===== config.mk =====
export PLATFORM = ihp-sg13g2
export DESIGN_NAME = seq_div_16_flat
export DESIGN_NICKNAME = d
export VERILOG_FILES = /design/src/rtl/seq_div_16_if.sv /design/src/rtl/seq_div_16.sv /design/src/flat_wrapper.sv
export SDC_FILE = /design/constraint.sdc
export NUM_CORES = 1
export LEC_CHECK = 0
export BUFFER_PORTS_ARGS = -buffer_cell sg13g2_buf_2
export CAP_MARGIN = 20
export CORE_AREA = 18 18 128 186
export CTS_BUF_LIST = sg13g2_buf_16
export CTS_CLUSTER_DIAMETER = 200
export DETAILED_ROUTE_END_ITERATION = 8
export DIE_AREA = 0 0 146 204
export HOLD_SLACK_MARGIN = 0.15
export PLACE_DENSITY = 0.85
export SYNTH_ARGS = -nofsm -noshare
export SYNTH_HDL_FRONTEND = slang
export SYNTH_SLANG_ARGS = --single-unit

===== constraint.sdc =====
create_clock -name clk -period 1.71 [get_ports clk]
set_clock_uncertainty 0.15 [all_clocks]
set_input_delay 0.2565 -clock clk [delete_from_list [all_inputs] [get_ports clk]]
set_output_delay 0.2565 -clock clk [all_outputs]
set_load 0.02 [all_outputs]

===== src/rtl/seq_div_16_if.sv =====
// Start/done handshake bundle for the iterative unsigned divider.
// The master issues operands; the slave returns quotient, remainder and flags.
interface seq_div_16_if #(
    parameter int unsigned WIDTH = 16
);
    logic             start;
    logic [WIDTH-1:0] dividend;
    logic [WIDTH-1:0] divisor;
    logic             busy;
    logic             done;
    logic [WIDTH-1:0] quotient;
    logic [WIDTH-1:0] remainder;
    logic             div_by_zero;

    modport master (
        output start, dividend, divisor,
        input  busy, done, quotient, remainder, div_by_zero
    );

    modport slave (
        input  start, dividend, divisor,
        output busy, done, quotient, remainder, div_by_zero
    );
endinterface


===== src/rtl/seq_div_16.sv =====
// Iterative unsigned restoring divider, one quotient bit per clock.
// Divide-by-zero completes in the accepting cycle with an all-ones quotient.
module seq_div_16 #(
    parameter int unsigned WIDTH = 16
) (
    input  logic         clk,
    input  logic         rst_n,
    seq_div_16_if.slave  bus
);
    localparam int unsigned CntW = $clog2(WIDTH + 1);

    typedef enum logic [0:0] {StIdle, StCalc} state_e;

    state_e           state_q, state_d;
    logic [WIDTH-1:0] shreg_q, shreg_d;
    // Partial remainder is always < divisor between steps, so WIDTH bits hold it;
    // the shifted value and the trial subtract are WIDTH+1 bits wide.
    logic [WIDTH-1:0] rem_q, rem_d;
    logic [WIDTH-1:0] dvsr_q, dvsr_d;
    logic [CntW-1:0]  cnt_q, cnt_d;
    logic [WIDTH-1:0] quot_q, quot_d;
    logic [WIDTH-1:0] remo_q, remo_d;
    logic             dbz_q, dbz_d;
    logic             done_q, done_d;

    logic [WIDTH:0]   r_shift;
    logic [WIDTH:0]   trial;
    logic             q_bit;

    assign r_shift = {rem_q, shreg_q[WIDTH-1]};
    assign trial   = r_shift - {1'b0, dvsr_q};
    assign q_bit   = ~trial[WIDTH];

    always_comb begin
        state_d = state_q;
        shreg_d = shreg_q;
        rem_d   = rem_q;
        dvsr_d  = dvsr_q;
        cnt_d   = cnt_q;
        quot_d  = quot_q;
        remo_d  = remo_q;
        dbz_d   = dbz_q;
        done_d  = 1'b0;
        unique case (state_q)
            StIdle: begin
                if (bus.start) begin
                    if (bus.divisor == '0) begin
                        quot_d = '1;
                        remo_d = bus.dividend;
                        dbz_d  = 1'b1;
                        done_d = 1'b1;
                    end else begin
                        shreg_d = bus.dividend;
                        dvsr_d  = bus.divisor;
                        rem_d   = '0;
                        cnt_d   = CntW'(WIDTH);
                        state_d = StCalc;
                    end
                end
            end
            StCalc: begin
                shreg_d = {shreg_q[WIDTH-2:0], q_bit};
                rem_d   = q_bit ? trial[WIDTH-1:0] : r_shift[WIDTH-1:0];
                cnt_d   = cnt_q - CntW'(1);
                if (cnt_q == CntW'(1)) begin
                    quot_d  = shreg_d;
                    remo_d  = rem_d;
                    dbz_d   = 1'b0;
                    done_d  = 1'b1;
                    state_d = StIdle;
                end
            end
            default: state_d = StIdle;
        endcase
    end

    always_ff @(posedge clk or negedge rst_n) begin
        if (!rst_n) begin
            state_q <= StIdle;
            shreg_q <= '0;
            rem_q   <= '0;
            dvsr_q  <= '0;
            cnt_q   <= '0;
            quot_q  <= '0;
            remo_q  <= '0;
            dbz_q   <= 1'b0;
            done_q  <= 1'b0;
        end else begin
            state_q <= state_d;
            shreg_q <= shreg_d;
            rem_q   <= rem_d;
            dvsr_q  <= dvsr_d;
            cnt_q   <= cnt_d;
            quot_q  <= quot_d;
            remo_q  <= remo_d;
            dbz_q   <= dbz_d;
            done_q  <= done_d;
        end
    end

    assign bus.busy        = (state_q == StCalc);
    assign bus.done        = done_q;
    assign bus.quotient    = quot_q;
    assign bus.remainder   = remo_q;
    assign bus.div_by_zero = dbz_q;
endmodule

===== src/flat_wrapper.sv =====
// flat-port wrapper written by rule: the top's interface ports become plain ports
module seq_div_16_flat 
#(
    parameter int unsigned WIDTH = 16
)
  (clk, rst_n, bus_start, bus_dividend, bus_divisor, bus_busy, bus_done, bus_quotient, bus_remainder, bus_div_by_zero);
  seq_div_16_if #(.WIDTH(WIDTH)) bus_i ();
  input  logic clk;
  input  logic rst_n;
  input wire logic [$bits(bus_i.start)-1:0] bus_start;
  input wire logic [$bits(bus_i.dividend)-1:0] bus_dividend;
  input wire logic [$bits(bus_i.divisor)-1:0] bus_divisor;
  output wire logic [$bits(bus_i.busy)-1:0] bus_busy;
  output wire logic [$bits(bus_i.done)-1:0] bus_done;
  output wire logic [$bits(bus_i.quotient)-1:0] bus_quotient;
  output wire logic [$bits(bus_i.remainder)-1:0] bus_remainder;
  output wire logic [$bits(bus_i.div_by_zero)-1:0] bus_div_by_zero;
  assign bus_i.start = bus_start;
  assign bus_i.dividend = bus_dividend;
  assign bus_i.divisor = bus_divisor;
  assign bus_busy = bus_i.busy;
  assign bus_done = bus_i.done;
  assign bus_quotient = bus_i.quotient;
  assign bus_remainder = bus_i.remainder;
  assign bus_div_by_zero = bus_i.div_by_zero;
  seq_div_16 #(.WIDTH(WIDTH)) u_core (.clk(clk), .rst_n(rst_n), .bus(bus_i));
endmodule

==> results of run 1 <==
==> cell type report <==
class | count | share of cell area [%]
clock buffers | 17 | 5.92
flip-flops and latches | 88 | 33.1
inverters | 29 | 1.21
clock inverters | 8 | 0.334
multi-input cells | 459 | 35.2
repair buffers | 319 | 24.2
==> critical path, stage by stage (launching register included) <==
cell,delay [ps]
dfrbpq_1,210
buf_2,130
nand2b_1,130
o21ai_1,70
o21ai_1,100
a22oi_1,190
a21oi_2,120
buf_2,100
nor3_2,180
buf_2,170
nand3_1,130
and4_1,160
a22oi_1,90
==> final timing paths <==
| path | from | endpoint | slack (ps) | cells past startpoint |
|---|---|---|---|---|
| min in group asynchronous | rst_n | u_core.shreg_q[9] | 320 | 2 |
| hold reg to reg | u_core.cnt_q[4] | u_core.cnt_q[4] | 150 | 1 |
| setup reg to reg | u_core.rem_q[7] | u_core.bus.remainder[15] | -330 | 12 |
| hold / removal | u_core.cnt_q[4] | u_core.cnt_q[4] | 150 | 1 |
| setup / recovery | u_core.rem_q[7] | u_core.bus.remainder[15] | -330 | 12 |
| max in group asynchronous | rst_n | u_core.bus.remainder[15] | 580 | 5 |
==> metrics by stage <==
| stage | utilization (%) | setup WS, ps | hold WS, ps |
|---|---|---|---|
| after global placement | 60.5 | -167 | 124 |
| after detailed placement | 60.6 | -274 | 129 |
| final | 71.6 | -331 | 151 |
| after floorplan | - | -9.45 | 112 |
| after CTS | 70.3 | -210 | 150 |
| after global routing | 71.6 | -407 | 167 |
==> sequential cells by signal, summed over array words and instances (netlist names) <==
signal and cells:
u_core.bus.busy 1, u_core.bus.div_by_zero 1, u_core.bus.done 1, u_core.bus.quotient 16
u_core.bus.remainder 16, u_core.cnt_q 5, u_core.dvsr_q 16, u_core.rem_q 16
u_core.shreg_q 16
==> layout by cell type, fill, tap and decap left out, types with 19 or more instances in the layout <==
cell type      count
nand3_1           26
nor2_1            51
nor2b_1           19
buf_1            170
dlygate4sd3_1     33
dfrbpq_1          83
buf_2             95
nand4_1           19
o21ai_1           78
nand2b_1          37
buf_16            19
inv_1             37
a21oi_1           48
nand2_1           45
==> repair_timing <==
action                                  CTS  global route
gates resized for setup                  30            20
endpoints found under the setup margin   34            34
hold buffers                             33             0
setup buffers                            28            13
hold endpoints to repair                 38             0
pin swaps                                58            38
==> cell families after synthesis <==
group | count (synthesis) | synth area share (%)
AOI/OAI and AO/OA | 157 | 16.3
xor gates and xnor gates | 19 | 2.92
buffers and inverters | 74 | 6.58
DFF | 88 | 45.7
muxes | 13 | 2.50
and+or+nand+nor | 270 | 26.0
==> routing by layer <==
layer	vias to the layer above	GRT usage, %	share of wire (%)
Metal4	29	1.20	15
Metal3	556	14.0	36
Metal2	2834	30.3	48
Metal1	2831	-	-
Metal5	-	0	0.57
==> impl_metrics.csv, run 1 <==
group,metric,value,unit
worst_setup_path,cp_max_fo,6,
synth,synth_common_cells,"88 x dfrbpq_1, 78 x o21ai_1, 52 x nor2_1",
synth,synth.most_common_cell,"dfrbpq_1",
timing,setup_viol,33,
timing,finalHoldViolCount,0,
finish,multiInputGateArea,4580,µm²
worst_setup_path,cp.arrival,1980,ps
finish,area_growth,38.2,%
timing,layout_setup_ws,-331,ps
drt,vias,6250,
die,ios,70,
finish,fillCellCount,757,
placed_design,io_buffers,69,
drt,dr.pass1.iters,5,
drt,wl_metal2,12300,µm
synth,ys_seq_area_share,45.7,%
drt,drc,0,
grt,antenna_found_initial,0,
run_status,outcome,"finished with violations",
timing,slew_viol_final,0,
die,start_util,51.8,%
synth,synth_cell_types,35,
clocking,cts_buffer_depth,2,
timing,period_needed,2040,ps
finish,seqCellArea,4320,µm²
synth,yosysWarnings,1,
finish,final_cells,920,
clocking,htree_num_levels,4,
worst_setup_path,required,1650,ps
die,coreArea,18200,µm²
run_status,violations,"fanout limit, setup timing",
placed_design,post-place-cells,823,
finish,fin_area,13000,µm²
grt,grt_pass1_wl,36800,µm
drt,routed-wl-metal4,3720,µm
synth,syn_area_per_cell,15.2,µm²
die,die_h,204,µm
clocking,root_buffer,"buf_16",
placed_design,place_area,11000,µm²
synth,netlist.area_leader.share,45.7,%
synth,synth_fp_nets,656,
grt,grt_overflow_total,0,
timing,tightest_slew,282,ps
drt,routed_wl,25300,µm
clocking,clk_pin_slew,30,ps
placed_design,post-dp-hpwl,16800,µm
timing,grt_setup_unrepaired,"true",
die,die_w,146,µm
timing,period_share,119,%
grt,grt_start_max_net_pins,17,
die,die-area,29800,µm²
drt,ant_nets,0,
placed_design,gp_congestion,0.517,
clocking,cts_sinks,88,
finish,nets,949,
timing,fmaxAchievable,0.490,GHz
synth,syn-instance-count,621,
synth,synth_area,9430,µm²
grt,grt_pass1_vias,5652,
synth,synth_largest_area_cell,"dfrbpq_1",
grt,grt_usage,10.8,%
drt,drtIter0Drc,599,
synth,synth-seq-cells,88,
timing,setup_tns,-8430,ps
timing,drv_fanout,1,
clocking,cts_tree,"done",
clocking,numCtsBuffers,17,
drt,avgRoutedWirePerCell,27.5,µm
finish,n_antenna_cell,0,
drt,avgViaCountPerCell,6.79,
finish,drive_above_1_share,18.4,%
worst_hold_path,hold_class,"flop to flop",
synth,synth.top_cells.by_area,"dfrbpq_1 46%, o21ai_1 7.5%, a21oi_1 4.9%, nor2_1 4.0%, nand2_1 3.8%",
worst_setup_path,critPathKind,"flop to flop",
drt,wl_metal3,9200,µm
timing,timing.slew.headroom,88.7,%
synth,synth_ff_type,"dfrbpq_1",
clocking,clkLatencyLatePin,220,ps
worst_setup_path,end_kind,"flop",
die,row_count,44,
die,n_tap_cell,0,
worst_setup_path,startpoint_type,"flop",
flow_run,maxCapViolCount,0,
Power of run 1 is not shown: default switching activity piles up to over one toggle a cycle in this logic, so the estimate is an artifact.
==> inputs of run 2 (changes only) <==
Settings changed: SKIP_CTS_REPAIR_TIMING from default to 1.
==> impl_metrics.csv, run 2 (synthesized netlist as in run 1, its figures left out) <==
group,metric,value,unit
placed_design,place_area,11000,µm²
placed_design,post-dp-hpwl,16800,µm
worst_setup_path,worstSetupStartpoint,"u_core.dvsr_q[0]",
timing,period_share,117,%
timing,period_needed,2000,ps
pwr,p_per_area,1070,nW/µm²
timing,slew_viol_final,0,
timing,finalHoldViolCount,0,
flow_run,maxCapViolCount,0,
finish,final_common_cell,"buf_1",
clocking,root_buffer,"buf_16",
finish,nets,925,
die,n_tap_cell,0,
timing,setup_viol,33,
timing,fmaxAchievable,0.501,GHz
run_status,violations,"fanout limit, setup timing",
pwr,p_total,13.5,mW
die,ios,70,
grt,antenna_found_initial,0,
pwr,peakVddDrop,0.0102,V
drt,vias,5735,
worst_setup_path,cp_max_fo,5,
worst_setup_path,end_kind,"flop",
drt,routed_wl,22500,µm
worst_setup_path,required,1640,ps
clocking,cts_tree,"done",
timing,timing.slew.headroom,88.4,%
placed_design,gp_congestion,0.517,
worst_setup_path,critPathKind,"flop to flop",
grt,grt_pass1_vias,5249,
run_status,outcome,"finished with violations",
timing,hold_slack,138,ps
finish,final_cell_mix,"162 x buf_1, 91 x buf_2, 83 x dfrbpq_1",
drt,avgRoutedWirePerCell,25.1,µm
worst_hold_path,hold_class,"flop to flop",
clocking,clkLatencyLatePin,210,ps
timing,setup_tns,-6820,ps
clocking,htree_num_levels,4,
finish,drive_above_1_share,17.2,%
grt,grt_pass1_wl,33400,µm
worst_setup_path,startpoint_type,"flop",
finish,fin_util,69.4,%
worst_hold_path,min_from,"u_core.bus.remainder[4]",
clocking,cts_sinks,88,
drt,drtIter0Drc,389,
clocking,numCtsBuffers,17,
clocking,clk_pin_slew,30,ps
die,row_count,44,
finish,fin_area,12600,µm²
finish,fillCellCount,822,
finish,n_antenna_cell,0,
die,die_h,204,µm
timing,layout_setup_ws,-286,ps
die,start_util,51.8,%
grt,grt_usage,9.76,%
drt,dr.pass1.iters,5,
drt,avgViaCountPerCell,6.40,
drt,ant_nets,0,
timing,grt_setup_unrepaired,"true",
grt,grt_start_max_net_pins,17,
finish,area_growth,33.9,%
placed_design,io_buffers,69,
drt,drc,0,
die,die-area,29800,µm²
die,coreArea,18200,µm²
worst_setup_path,cp.arrival,1930,ps
clocking,cts_buffer_depth,2,
worst_setup_path,r2r_start,"u_core.dvsr_q[0]",
pwr,p_leak,458,nW
die,die_w,146,µm
grt,grt_overflow_total,0,
timing,tightest_slew,290,ps
timing,drv_fanout,1,
==> run 2: cell count changes in the layout (fill, tap and decap cells not counted), sizes merged <==
| cell | delta |
|---|---|
| dlygate4sd3 | -4 |
| buf | -20 |
==> run 2: critical path: stages (launching register included) <==
cell and delay (ps):
dfrbpq_2 190, nor2b_2 100, buf_8 80, a221oi_1 180, nand4_1 230, a221oi_1 230, o21ai_1 140, a21oi_1 110
xnor2_1 140, buf_1 120, or2_1 90, nand4_1 90
==> run 2: through the flow <==
step,setup slack (ps),cells
2_1_floorplan,-9.45,621
3_3_place_gp,-167,822
3_5_place_dp,-274,823
4_1_cts,-336,848
5_1_grt,-411,896
6_report,-286,896
==> run 2: routing by layer <==
metal / global-route usage (%) / part of all wire [%] / wire length [µm] / vias to the layer above
Metal1: - / - / - / 2773
Metal2: 27.1 / 52 / 11700 / 2568
Metal3: 13.2 / 38 / 8470 / 384
Metal4: 0.685 / 9.9 / 2230 / 10
Metal5: 0 / 0.28 / 63 / -
==> run 2: final cells by class <==
cell class	instances	area [µm²]	share of cell area, %
repair buffers	295	2770	22.0
clock buffers	17	771	6.11
flip-flops and latches	88	4320	34.2
multi-input cells	459	4560	36.1
inverters	29	158	1.25
clock inverters	8	43.5	0.345
==> run 2: path summary, 6_finish.rpt <==
| kind | end | slack [ps] | cells past startpoint |
|---|---|---|---|
| min in group asynchronous | u_core.bus.remainder[5] | 300 | 2 |
| worst min-delay path | u_core.bus.remainder[4] | 140 | 2 |
| worst min register to register | u_core.bus.remainder[4] | 140 | 2 |
| worst max-delay path | u_core.bus.remainder[11] | -290 | 11 |
| worst max register to register | u_core.bus.remainder[11] | -290 | 11 |
| max in group asynchronous | u_core.bus.remainder[15] | 620 | 5 |
==> run 2: where the power goes <==
part	internal [mW]	switching (mW)
Combinational	3.16	3.60
Sequential	4.24	0.412
Clock	1.45	0.655
Total	8.84	4.67
(Power assumes the default switching activity.)
